### src/rtl/apb_mcu_maint_regs.sv
// rtl/apb_mcu_maint_regs.sv - APB3 slave exposing MCU2IPU core status, sticky flags and an interrupt FIFO
// Optional APB_MCU_PSLVERR_EN adds a registered PSLVERR output.
module apb_mcu_maint_regs #(
  parameter int NUM_CORES  = 4,
  parameter int INT_INFO_W = 4,
  parameter int FIFO_DEPTH = 8,
  parameter int ADDR_W     = 16
) (
  input  logic                  PCLK,
  input  logic                  PRESET,
  input  logic                  PSEL,
  input  logic                  PENABLE,
  input  logic                  PWRITE,
  input  logic [ADDR_W-1:0]     PADDR,
  input  logic [31:0]           PWDATA,
  output logic [31:0]           PRDATA,
  output logic                  PREADY,
  input  logic [NUM_CORES-1:0]  MCU2IPU_CoreRunning,
  input  logic [NUM_CORES-1:0]  MCU2IPU_CoreOnline,
  input  logic                  MCU2IPU_FaultInt,
  input  logic                  MCU2IPU_NMI,
  input  logic                  MCU2IPU_IntValid,
  input  logic [INT_INFO_W-1:0] MCU2IPU_IntInfo,
  output logic                  IRQ
`ifdef APB_MCU_PSLVERR_EN
  ,
  output logic                  PSLVERR
`endif
);

  localparam int PTR_W = $clog2(FIFO_DEPTH);
  localparam int CNT_W = PTR_W + 1;
  localparam logic [CNT_W-1:0] FULL_CNT = CNT_W'(FIFO_DEPTH);

  localparam logic [2:0] A_STATUS  = 3'd0;
  localparam logic [2:0] A_FLAGS   = 3'd1;
  localparam logic [2:0] A_INTPOP  = 3'd2;
  localparam logic [2:0] A_FIFOCNT = 3'd3;
  localparam logic [2:0] A_IRQ_EN  = 3'd4;

  logic                  setup;
  logic                  access;
  logic [2:0]            reg_sel;

  logic [INT_INFO_W-1:0] mem [FIFO_DEPTH];
  logic [PTR_W-1:0]      wr_ptr;
  logic [PTR_W-1:0]      rd_ptr;
  logic [CNT_W-1:0]      count;

  logic                  fault_flag;
  logic                  nmi_flag;
  logic                  ovf_flag;
  logic [3:0]            irq_en;
  logic                  pop_armed;

  logic                  fifo_empty;
  logic                  fifo_full;
  logic                  wr_flags;
  logic                  wr_irq_en;
  logic                  pop_do;
  logic                  push_do;
  logic                  ovf_set;
  logic [31:0]           rdata;
  logic                  unused_ok;

  assign setup   = PSEL & ~PENABLE;
  assign access  = PSEL & PENABLE;
  assign reg_sel = PADDR[4:2];
  assign PREADY  = 1'b1;

  assign unused_ok = ^{PADDR[ADDR_W-1:5], PADDR[1:0], PWDATA[31:4]};

  assign fifo_empty = (count == '0);
  assign fifo_full  = (count == FULL_CNT);
  assign wr_flags   = access & PWRITE & (reg_sel == A_FLAGS);
  assign wr_irq_en  = access & PWRITE & (reg_sel == A_IRQ_EN);

  // A pop is only honoured if the FIFO was non-empty when the read was set up.
  assign pop_do  = access & ~PWRITE & (reg_sel == A_INTPOP) & pop_armed & ~fifo_empty;
  assign push_do = MCU2IPU_IntValid & (~fifo_full | pop_do);
  assign ovf_set = MCU2IPU_IntValid & ~push_do;

  always_comb begin
    rdata = '0;
    case (reg_sel)
      A_STATUS: begin
        rdata[NUM_CORES-1:0]    = MCU2IPU_CoreRunning;
        rdata[16 +: NUM_CORES]  = MCU2IPU_CoreOnline;
      end
      A_FLAGS:   rdata[2:0] = {ovf_flag, nmi_flag, fault_flag};
      A_INTPOP: begin
        if (!fifo_empty) begin
          rdata[31]               = 1'b1;
          rdata[INT_INFO_W-1:0]   = mem[rd_ptr];
        end
      end
      A_FIFOCNT: rdata[CNT_W-1:0] = count;
      A_IRQ_EN:  rdata[3:0]       = irq_en;
      default:   rdata = '0;
    endcase
  end

  always_ff @(posedge PCLK) begin
    if (PRESET) begin
      PRDATA     <= '0;
      IRQ        <= 1'b0;
      fault_flag <= 1'b0;
      nmi_flag   <= 1'b0;
      ovf_flag   <= 1'b0;
      irq_en     <= '0;
      pop_armed  <= 1'b0;
      wr_ptr     <= '0;
      rd_ptr     <= '0;
      count      <= '0;
    end else begin
      if (setup & ~PWRITE) begin
        PRDATA <= rdata;
      end
      pop_armed <= setup & ~PWRITE & (reg_sel == A_INTPOP) & ~fifo_empty;

      // Set terms are OR-ed last so a concurrent source wins over a W1C clear.
      fault_flag <= (fault_flag & ~(wr_flags & PWDATA[0])) | MCU2IPU_FaultInt;
      nmi_flag   <= (nmi_flag   & ~(wr_flags & PWDATA[1])) | MCU2IPU_NMI;
      ovf_flag   <= (ovf_flag   & ~(wr_flags & PWDATA[2])) | ovf_set;

      if (wr_irq_en) begin
        irq_en <= PWDATA[3:0];
      end

      if (push_do) begin
        wr_ptr <= wr_ptr + 1'b1;
      end
      if (pop_do) begin
        rd_ptr <= rd_ptr + 1'b1;
      end
      case ({push_do, pop_do})
        2'b10:   count <= count + 1'b1;
        2'b01:   count <= count - 1'b1;
        default: count <= count;
      endcase

      IRQ <= (|(irq_en[2:0] & {ovf_flag, nmi_flag, fault_flag})) | (irq_en[3] & ~fifo_empty);
    end
  end

  always_ff @(posedge PCLK) begin
    if (!PRESET && push_do) begin
      mem[wr_ptr] <= MCU2IPU_IntInfo;
    end
  end

`ifdef APB_MCU_PSLVERR_EN
  logic err_cond;

  always_comb begin
    err_cond = 1'b0;
    case (reg_sel)
      A_STATUS, A_FIFOCNT: err_cond = PWRITE;
      A_INTPOP:            err_cond = PWRITE | fifo_empty;
      A_FLAGS, A_IRQ_EN:   err_cond = 1'b0;
      default:             err_cond = 1'b1;
    endcase
  end

  // Registered at the setup edge, so it is high for exactly the access cycle.
  always_ff @(posedge PCLK) begin
    if (PRESET) begin
      PSLVERR <= 1'b0;
    end else begin
      PSLVERR <= setup & err_cond;
    end
  end
`endif

endmodule

### config.mk
export PLATFORM = ihp-sg13g2
export DESIGN_NAME = apb_mcu_maint_regs
export DESIGN_NICKNAME = d
export VERILOG_FILES = /design/src/rtl/apb_mcu_maint_regs.sv
export SDC_FILE = /design/constraint.sdc
export NUM_CORES = 1
export LEC_CHECK = 0
export BUFFER_PORTS_ARGS = -buffer_cell sg13g2_buf_1
export CAP_MARGIN = 20
export CORE_ASPECT_RATIO = 1.75
export CORE_MARGIN = 17
export CORE_UTILIZATION = 55
export DETAILED_ROUTE_END_ITERATION = 16
export GPL_TIMING_DRIVEN = 0
export PLACE_DENSITY = 0.83
export SYNTH_ARGS = -nofsm -noshare
export SYNTH_HDL_FRONTEND = slang
export SYNTH_SLANG_ARGS = --single-unit
### constraint.sdc
create_clock -name PCLK -period 2.75 [get_ports PCLK]
set_clock_uncertainty 0.05 [all_clocks]
set_input_delay 0 -clock PCLK [delete_from_list [all_inputs] [get_ports PCLK]]
set_output_delay 0 -clock PCLK [all_outputs]
set_load 0.05 [all_outputs]
==> results of run 1 <==
-- final cells by class --
class,instances,area (um^2),share of cell area
flip-flops and latches,63,3090,0.408
multi-input cells,179,2400,0.317
repair buffers,63,648,0.0856
inverters,13,70.8,0.00935
clock buffers,17,392,0.0518
plain buffers,35,334,0.0441
tie cells,87,631,0.0835
clock inverters,1,5.44,0.000720
-- power by group --
group          internal [uW]  switching [uW]  total [uW]
registers               1360            36.6        1400
clock network            438             249         687
logic                    127             119         246
-- path summary, 6_finish.rpt --
path / to / depth (start not counted) / slack (ns) / from
max: mem[0][2] / 8 / 1.06 / pop_armed
min: wr_ptr[1] / 5 / 0.02 / MCU2IPU_IntValid
max reg2reg: mem[0][2] / 8 / 1.06 / pop_armed
min reg2reg: PRDATA[31] / 2 / 0.25 / PRDATA[31]
-- metrics by stage --
stage | utilization | setup slack [ns] | power [uW] | cell area [um^2]
final | 0.735 | 1.06 | 2330 | 7560
after CTS | 0.735 | 1.05 | 2340 | 7560
after global placement | 0.658 | 1.27 | 1620 | 6770
after detailed placement | 0.663 | 1.08 | 1640 | 6820
after global routing | 0.735 | 0.937 | 2420 | 7560
after floorplan | - | 1.46 | 1580 | 6520
-- worst max-delay path, delay by kind of cell (launching register included) --
family,cells,cell delay [ns]
AO/OA/AOI/OAI,1,0.14
buffers and inverters,3,0.38
flip-flops,1,0.17
multiplexers,1,0.24
AND/OR/NAND/NOR,3,0.59
-- cell usage after synthesis --
cell | n | area, um^2
xor2_1 | 1 | 14.5
a221oi_1 | 5 | 72.6
nand3b_1 | 3 | 38.1
a21o_1 | 2 | 25.4
tiehi | 1 | 7.26
nand4_1 | 5 | 54.4
inv_1 | 13 | 70.8
nor3_2 | 3 | 49.0
nand2b_1 | 4 | 36.3
nor4_2 | 4 | 87.1
nor4_1 | 2 | 21.8
and4_1 | 1 | 14.5
or3_1 | 1 | 12.7
nor2b_1 | 7 | 63.5
nor3_1 | 7 | 63.5
a22oi_1 | 9 | 97.6
dfrbpq_1 | 63 | 3090
mux4_1 | 8 | 305
buf_8 | 2 | 47.2
o21ai_1 | 8 | 72.6
mux2_1 | 45 | 816
buf_4 | 1 | 14.5
nor2_2 | 2 | 21.8
a21oi_1 | 11 | 99.8
nand2_1 | 12 | 87.1
nand3_1 | 10 | 90.7
buf_1 | 30 | 218
nor2_1 | 19 | 138
xnor2_1 | 4 | 58.1
buf_2 | 1 | 9.07
and2_1 | 5 | 45.4
buf_16 | 1 | 45.4
tielo | 1 | 7.26
or2_2 | 1 | 10.9
-- per-layer routing --
| layer | share of wire | global-route usage |
|---|---|---|
| Metal2 | 0.59 | 0.252 |
| Metal3 | 0.35 | 0.104 |
| Metal4 | 0.060 | 0.00669 |
| Metal5 | 0.00045 | 0 |
-- state kept, by name (all words and copies together) (netlist names), 3 cells and up, named ones only --
signal and count:
rd_ptr 3, mem 32, count 4, wr_ptr 3, irq_en 4, PRDATA 9
-- cell families after synthesis --
group,Yosys count,share of synthesized area
other,2,0.00246
AND/OR/NAND/NOR,86,0.141
XOR/XNOR,5,0.0123
buffers and inverters,48,0.0686
AO/OA/AOI/OAI,35,0.0623
multiplexers,53,0.190
flip-flops,63,0.523
==> summary.md, run 1 <==
| Metric | Value |
|---|---|
| Layout Cells excl Fill | about 460 |
| Critical-path top delay cell | nor4_2 |
| Crit path kind | reg2reg |
| Period utilisation layout | 0.614 |
| Commonest non-fill, non-tap cell in the layout | buf_1 |
| Number of post-CTS setup repair buffers | 0 |
| Initial antenna violation count | 0 |
| Clk sink count | between 60 and 70 |
| Cts bufs inserted | 17 |
| DRT Metal2 WL | around 6.5 mm |
| Tightest Pin Transition | 0.498 ns |
| Post-Syn Area | 0.00590 mm^2 |
| Die Y | 171 um |
| WP data arrival | 1.85 ns |
| GRT Residual Overflow | 0 |
| Share of cells above drive strength 1 | 0.0699 |
| Vias in the first global route | around 2600 |
| Die W | 112 um |
| Iter 0 DRT Violations | about 190 |
| Metal4 Wirelength | 662 um |
| Post-Route WL | between 10 and 15 mm |
| Core Area | 0.0103 mm^2 |
| Metal3 WL post-DR | ~3.9 mm |
| IO Port Bufs | 34 |
| Sequential share of the synthesized area | 0.523 |
| Largest net degree at the start of global routing | 17 |
| Crit path capture type | flip-flop |
| Aggregate global-route resource usage | 0.0860 |
| Global-route wire length before repair | 17.7 mm |
| Synthesized flop and latch total | 63 |
| Synth Warn # | 1 |
| Final hold violation count | 0 |
| Ant. Diodes | 0 |
| Final nets | 527 |
| Antenna viol nets, final | 0 |
| Final Setup Violations | 0 |
| Clock latency on the worst-skew pair | ~0.33 ns |
| Status | complete, but fails checks |
| Mean post-synth cell area | 20.2 um^2 |
| VDD IR max | 1.58 mV |
| CTS tree | done |
| N_taps | 0 |
| Critical path launch point type | flip-flop |
| Post-CTS Resized | 0 |
| Required @ worst endpoint | 2.91 ns |
| Worst Hold Class | in2reg |
| Vias | around 2500 |
| Pins over their fanout limit | 1 |
| Clock transition at the registers of the reported paths | approximately 0.030 ns |
| Max Cap Violations | 0 |
| Max-slew violation count | 0 |
| Hold Slack | 0.0218 ns |
| Starting Density | 0.574 |
| Routed WL per cell | about 24 um |
| Die area | 0.0192 mm^2 |
| Largest buffer count on any clock path | 2 |
| DP HPWL | 8.38 mm |
| Fmax | around 0.59 GHz |
| Post-CTS Hold Buffers | 21 |
| # DRC | 0 |
| Cells after Synth | about 290 |
| Vias per Instance | 5.57 |
| Max-slew headroom | 0.802 |
| Fin Setup TNS | 0 ns |
| Delay of the slowest cell on the worst path | between 0.3 and 0.4 ns |
| Worst-path maximum fanout | 8 |
| Routability cong. | 0.446 |
| Fillers | 460 |
| Rows | 35 |
| Failing checks | max-fanout violations |
| Leakage power | 0.218 uW |
| Most frequent cells in the layout | buf_1 (72), tiehi (64), dfrbpq_1 (63) |
| Critical path cell sequence | nor2b_1 -> nand4_1 -> buf_4 -> a21o_1 -> buf_8 -> buf_1 -> nor4_2 -> mux2_1 |
| Dpl cells | 419 |
| I/O pin cnt | 102 |
| CTS HTree Levels | 4 |
| Synthesis-to-finish area growth | 28.2% |
| Cell variety after synth | 34 |
| RSZ-0062 raised after global routing | no |
| First-pass iteration count of the detailed router | 4 |
| Pwr per Cell Area | 309 mW/mm^2 |
| CTS Root Cell | buf_4 |
| Final min period | 1.69 ns |
Power figures use the tool's default switching activity.
==> run 2: changes to the inputs <==
CORE_UTILIZATION = 48   (was 55)
PLACE_DENSITY = 0.76   (was 0.83)
clock period = 1.4 ns   (was 2.75 ns; I/O delays follow)
==> summary.md, run 2 (synthesis results as in run 1) <==
| Metric | Value |
|---|---|
| Status | complete, but fails checks |
| Failing checks | negative hold slack, max-fanout violations, negative setup slack |
| Critical-path top delay cell | dfrbpq_1 |
| Critical path launch point type | flip-flop |
| Max FFs per register | 32 |
| Pins over their fanout limit | 1 |
| Hold Slack | -0.0483 ns |
| Pwr per Cell Area | between 600 and 700 mW/mm^2 |
| DP HPWL | 8.39 mm |
| Die W | between 100 and 150 um |
| N_taps | 0 |
| Max-slew headroom | 0.817 |
| Largest regs | mem (32), PRDATA (9) |
| Final nets | between 500 and 600 |
| Initial antenna violation count | 0 |
| Placed Area | about 0.0068 mm^2 |
| Max Cap Violations | 0 |
| Rows | 38 |
| Worst path bufs/invs | 3 |
| Commonest non-fill, non-tap cell in the layout | buf_1 |
| WP data arrival | 1.53 ns |
| CTS HTree Levels | 4 |
| Critical path cell sequence | nor2b_2 -> nand4_1 -> buf_4 -> a21o_2 -> buf_8 -> nor4_2 -> buf_2 -> mux2_1 |
| Iter 0 DRT Violations | 185 |
| VDD IR max | around 5 mV |
| Share of cells above drive strength 1 | 0.0951 |
| Die area | 0.0213 mm^2 |
| Leakage power | 0.309 uW |
| Ant. Diodes | 0 |
| Final instance area | 0.00811 mm^2 |
| Post-Route WL | 11.7 mm |
| Required @ worst endpoint | 1.52 ns |
| Global-route wire length before repair | 18.1 mm |
| # DRC | 0 |
| GRT Residual Overflow | 0 |
| Largest buffer count on any clock path | 2 |
| Worst Hold Class | in2reg |
| Routability cong. | between 0.4 and 0.5 |
| Crit path kind | reg2reg |
| Tightest Pin Transition | 0.459 ns |
| Max-slew violation count | 0 |
| Clk sink count | 63 |
| Worst setup margin | -0.0101 ns |
| Final Setup Violations | 3 |
| RSZ-0062 raised after global routing | yes |
| Die Y | roughly 180 um |
| Vias in the first global route | 2639 |
| Fin Setup TNS | -0.0222 ns |
| CTS tree | done |
| CTS Root Cell | buf_8 |
| Final min period | roughly 1.4 ns |
| Clock latency on the worst-skew pair | a little under 0.3 ns |
| Reg with most FFs | mem |
| Post-CTS Hold Buffers | 18 |
| Final hold violation count | 8 |
| I/O pin cnt | 102 |
| Metal4 Wirelength | 731 um |
| Crit path capture type | flip-flop |
| Vias | 2591 |
| First-pass iteration count of the detailed router | 4 |
| Most frequent cells in the layout | buf_1 (82), tiehi (64), dfrbpq_1 (63) |
| Vias per Instance | 5.48 |
| Fmax | 0.709 GHz |
| Clock transition at the registers of the reported paths | about 0.030 ns |
| Synthesis-to-finish area growth | 37.4% |
| Delay of the slowest cell on the worst path | 0.19 ns |
| Routed WL per cell | 24.7 um |
| Cts bufs inserted | 17 |
| Final Util | 0.676 |
| Starting Density | 0.492 |
| DRT Metal2 WL | 6.86 mm |
| Aggregate global-route resource usage | 0.0785 |
| Period utilisation layout | 1.01 |
| Metal3 WL post-DR | 4.10 mm |
| Antenna viol nets, final | 0 |
| CP top delay family | simple AND/OR/NAND/NOR gates |
| Largest net degree at the start of global routing | 17 |
| IO Port Bufs | 34 |
| Core Area | 0.0120 mm^2 |
| Worst-path maximum fanout | 6 |
==> run 2: cell types whose count changed in the layout (fill, tap and decap cells not counted), sizes merged <==
cell,delta
buf,+18
dlygate4sd3,-3
==> run 2: area by class of cell <==
| class | count | area (um^2) |
|---|---|---|
| inverters | 13 | 70.8 |
| multi-input cells | 179 | 2420 |
| fillers | 528 | 3890 |
| repair buffers | 79 | 836 |
| plain buffers | 34 | 310 |
| flip-flops and latches | 63 | 3090 |
| clock inverters | 1 | 5.44 |
| tie cells | 87 | 631 |
| clock buffers | 17 | 749 |
==> run 2: metal layers <==
layer,part of all wire,up-vias,GRT usage
Metal1,-,1363,-
Metal2,0.59,1115,0.229
Metal3,0.35,113,0.0945
Metal4,0.062,0,0.00694
Metal5,0,-,0
==> run 2: final timing paths <==
kind	startpoint	to	slack, ns	depth (start not counted)
hold / removal	MCU2IPU_IntInfo[3]	mem[5][3]	-0.05	2
hold reg to reg	PRDATA[31]	PRDATA[31]	0.24	2
setup reg to reg	pop_armed	mem[0][2]	-0.01	8
setup / recovery	pop_armed	mem[0][2]	-0.01	8
==> run 2: report_power, final <==
| part | switching [uW] | internal, uW | total [uW] |
|---|---|---|---|
| clock | 628 | 1710 | 2340 |
| sequential | 75.8 | 2680 | 2760 |
| combinational | 237 | 254 | 491 |
==> run 2: what timing repair did <==
item	CTS	global route
hold endpoints to repair	46	8
pin swaps	9	9
setup endpoints to repair	37	34
setup buffers	12	8
gates resized for setup	5	3
==> run 2: metrics by stage <==
| step | std cells | setup slack (ns) | power [uW] |
|---|---|---|---|
| finish | 473 | -0.0101 | 5590 |
| global placement | 411 | -0.0842 | 3180 |
| detailed placement | 419 | -0.267 | 3210 |
| global route | 473 | -0.0596 | 5750 |
| CTS | 466 | -0.0333 | 5600 |
| floorplan | 377 | 0.113 | 3100 |
==> run 3: changes to the inputs <==
clock period = 1.2 ns   (was 1.4 ns; I/O delays follow)
==> summary.md, run 3 (synthesis results as in run 1) <==
| Metric | Value |
|---|---|
| Status | complete, but fails checks |
| Failing checks | max-fanout violations, negative setup slack |
| N_taps | 0 |
| Core Area | 0.0120 mm^2 |
| Commonest non-fill, non-tap cell in the layout | buf_1 |
| Worst-path maximum fanout | 6 |
| Period utilisation layout | 1.09 |
| Tightest Pin Transition | around 0.43 ns |
| Min-delay src | PSEL |
| Worst setup margin | -0.112 ns |
| Reg-to-reg slack, setup | -0.11 ns |
| Sw power | 1110 uW |
| Max Cap Violations | 0 |
| Dpl cells | 419 |
| Hold Path End | PRDATA[31] |
| Final nets | 551 |
| Fmax | about 0.76 GHz |
| Largest net degree at the start of global routing | 17 |
| Final Setup Violations | 29 |
| CTS tree | done |
| Clock latency on the worst-skew pair | 0.29 ns |
| Final instance area | 0.00826 mm^2 |
| I/O pin cnt | 102 |
| VDD IR max | 5.03 mV |
| Crit path kind | reg2reg |
| RSZ-0062 raised after global routing | yes |
| Critical-path top delay cell | dfrbpq_1 |
| Hold path depth | 4 |
| Final min period | around 1.3 ns |
| Post-Route WL | between 10 and 15 mm |
| Die area | roughly 0.021 mm^2 |
| Ant. Diodes | 0 |
| Comb pwr share | 0.093 |
| Synthesis-to-finish area growth | 39.9% |
| Initial antenna violation count | 0 |
| Die Y | 181 um |
| Reg power frac | 0.491 |
| DP HPWL | 8.58 mm |
| Crit Reg-Reg Startpoint | pop_armed |
| Vias in the first global route | 2625 |
| Critical path cell sequence | nor2b_2 -> nand4_1 -> buf_4 -> a21o_1 -> buf_8 -> nor4_2 -> buf_2 -> mux2_1 |
| Pins over their fanout limit | 1 |
| Vias per Instance | approximately 5.6 |
| Critical path launch point type | flip-flop |
| Worst Hold Class | in2reg |
| Cts bufs inserted | 17 |
| Iter 0 DRT Violations | 169 |
| Reg2reg end | mem[4][0] |
| # DRC | 0 |
| Leakage power | 0.300 uW |
| WP data arrival | 1.43 ns |
| Rows | 38 |
| Max-slew headroom | 0.830 |
| Final hold violation count | 0 |
| Pwr per Cell Area | about 800 mW/mm^2 |
| Max-slew violation count | 0 |
| CTS Root Cell | buf_8 |
| Die W | 118 um |
| Clock transition at the registers of the reported paths | 0.03 ns |
| Crit path capture type | flip-flop |
| GRT Residual Overflow | 0 |
| Max FFs per register | 32 |
| Layout Cells excl Fill | approximately 480 |
| Antenna viol nets, final | 0 |
| First-pass iteration count of the detailed router | 4 |
| Vias | 2704 |
| Sw Ratio | 0.170 |
| Crit path from | pop_armed |
| Required @ worst endpoint | between 1 and 1.5 ns |
| Routed WL per cell | 24.8 um |
| Routability cong. | 0.454 |
| Most frequent cells in the layout | buf_1 (83), tiehi (64), dfrbpq_1 (59) |
| Reg with most FFs | mem |
| Placed Area | 0.00683 mm^2 |
| R2R depth | 8 |
| Starting Density | 0.492 |
| Clk sink count | 63 |
| P_int | ~5400 uW |
| Global-route wire length before repair | 18.6 mm |
| CP top delay family | buffers and inverters |
| Clock Power Share | 0.417 |
| Largest buffer count on any clock path | 2 |
| IO Port Bufs | 34 |
| Aggregate global-route resource usage | 0.0808 |
| Worst path bufs/invs | 3 |
| Delay of the slowest cell on the worst path | 0.18 ns |
| CTS HTree Levels | 4 |
| Share of cells above drive strength 1 | 0.124 |
| Largest regs | mem (32), PRDATA (9) |
==> run 3: cell types whose count changed in the layout (fill, tap and decap cells not counted), sizes merged <==
cell	previous run	this run
buf	112	120
dlygate4sd3	18	19
==> run 3: through the flow <==
| step | TNS [ns] | power (uW) | hold WS, ns | utilization | worst slack [ns] |
|---|---|---|---|---|---|
| 2_1_floorplan | -0.306 | 3620 | 0.0445 | - | -0.0407 |
| 3_3_place_gp | -6.28 | 3720 | 0.124 | 0.564 | -0.214 |
| 3_5_place_dp | -11.26 | 3750 | 0.132 | 0.569 | -0.407 |
| 4_1_cts | -2.24 | 6560 | -0.0527 | 0.679 | -0.131 |
| 5_1_grt | -5.27 | 6750 | 0.0526 | 0.688 | -0.206 |
| 6_report | -2.20 | 6550 | 0.0515 | 0.688 | -0.112 |
==> run 3: how the worst max path moves through the flow <==
stage	endpoint	slack (ns)	cells past startpoint
global route	mem[4][1]	-0.21	8
finish	mem[4][0]	-0.11	8
detailed placement	mem[4][0]	-0.41	10
CTS	mem[6][0]	-0.13	8
global placement	mem[4][1]	-0.21	7
floorplan	mem[4][0]	-0.04	7
==> run 3: area by class of cell <==
class                           instances  area (um^2)
Buffer                                 34          310
Clock buffer                           17          749
Clock inverter                          1         5.44
Fill cell                             529         3740
Inverter                               13         70.8
Multi-Input combinational cell        179         2440
Sequential cell                        63         3090
Tie cell                               87          631
Timing Repair Buffer                   88          953
==> run 3: per-layer routing <==
metal | wire, um | up-vias | global-route usage
Metal1 | - | 1376 | -
Metal2 | 6970 | 1216 | 0.239
Metal3 | 4180 | 108 | 0.0985
Metal4 | 757 | 4 | 0.00260
Metal5 | 39 | - | 0
==> run 3: timing repair <==
| action | CTS | global route |
|---|---|---|
| hold buffers | 18 | 1 |
| gates resized for setup | 11 | 12 |
| endpoints found under the hold margin | 47 | 8 |
| endpoints found under the setup margin | 43 | 58 |
| setup buffers | 19 | 9 |
| pin swaps | 13 | 12 |
==> run 3: power by group through the flow <==
stage	clock network (uW)	registers, uW	logic [uW]
2_1_floorplan	0	3220	404
3_3_place_gp	0	3230	494
3_5_place_dp	0	3240	509
4_1_cts	2770	3210	575
5_1_grt	2860	3230	654
6_report	2730	3210	607
==> run 3: worst min-delay path: cells and delay by family <==
| kind | cells | cell delay, ns |
|---|---|---|
| AOI/OAI and AO/OA | 1 | 0.05 |
| buffers and inverters | 1 | 0.07 |
| and+or+nand+nor | 2 | 0.24 |
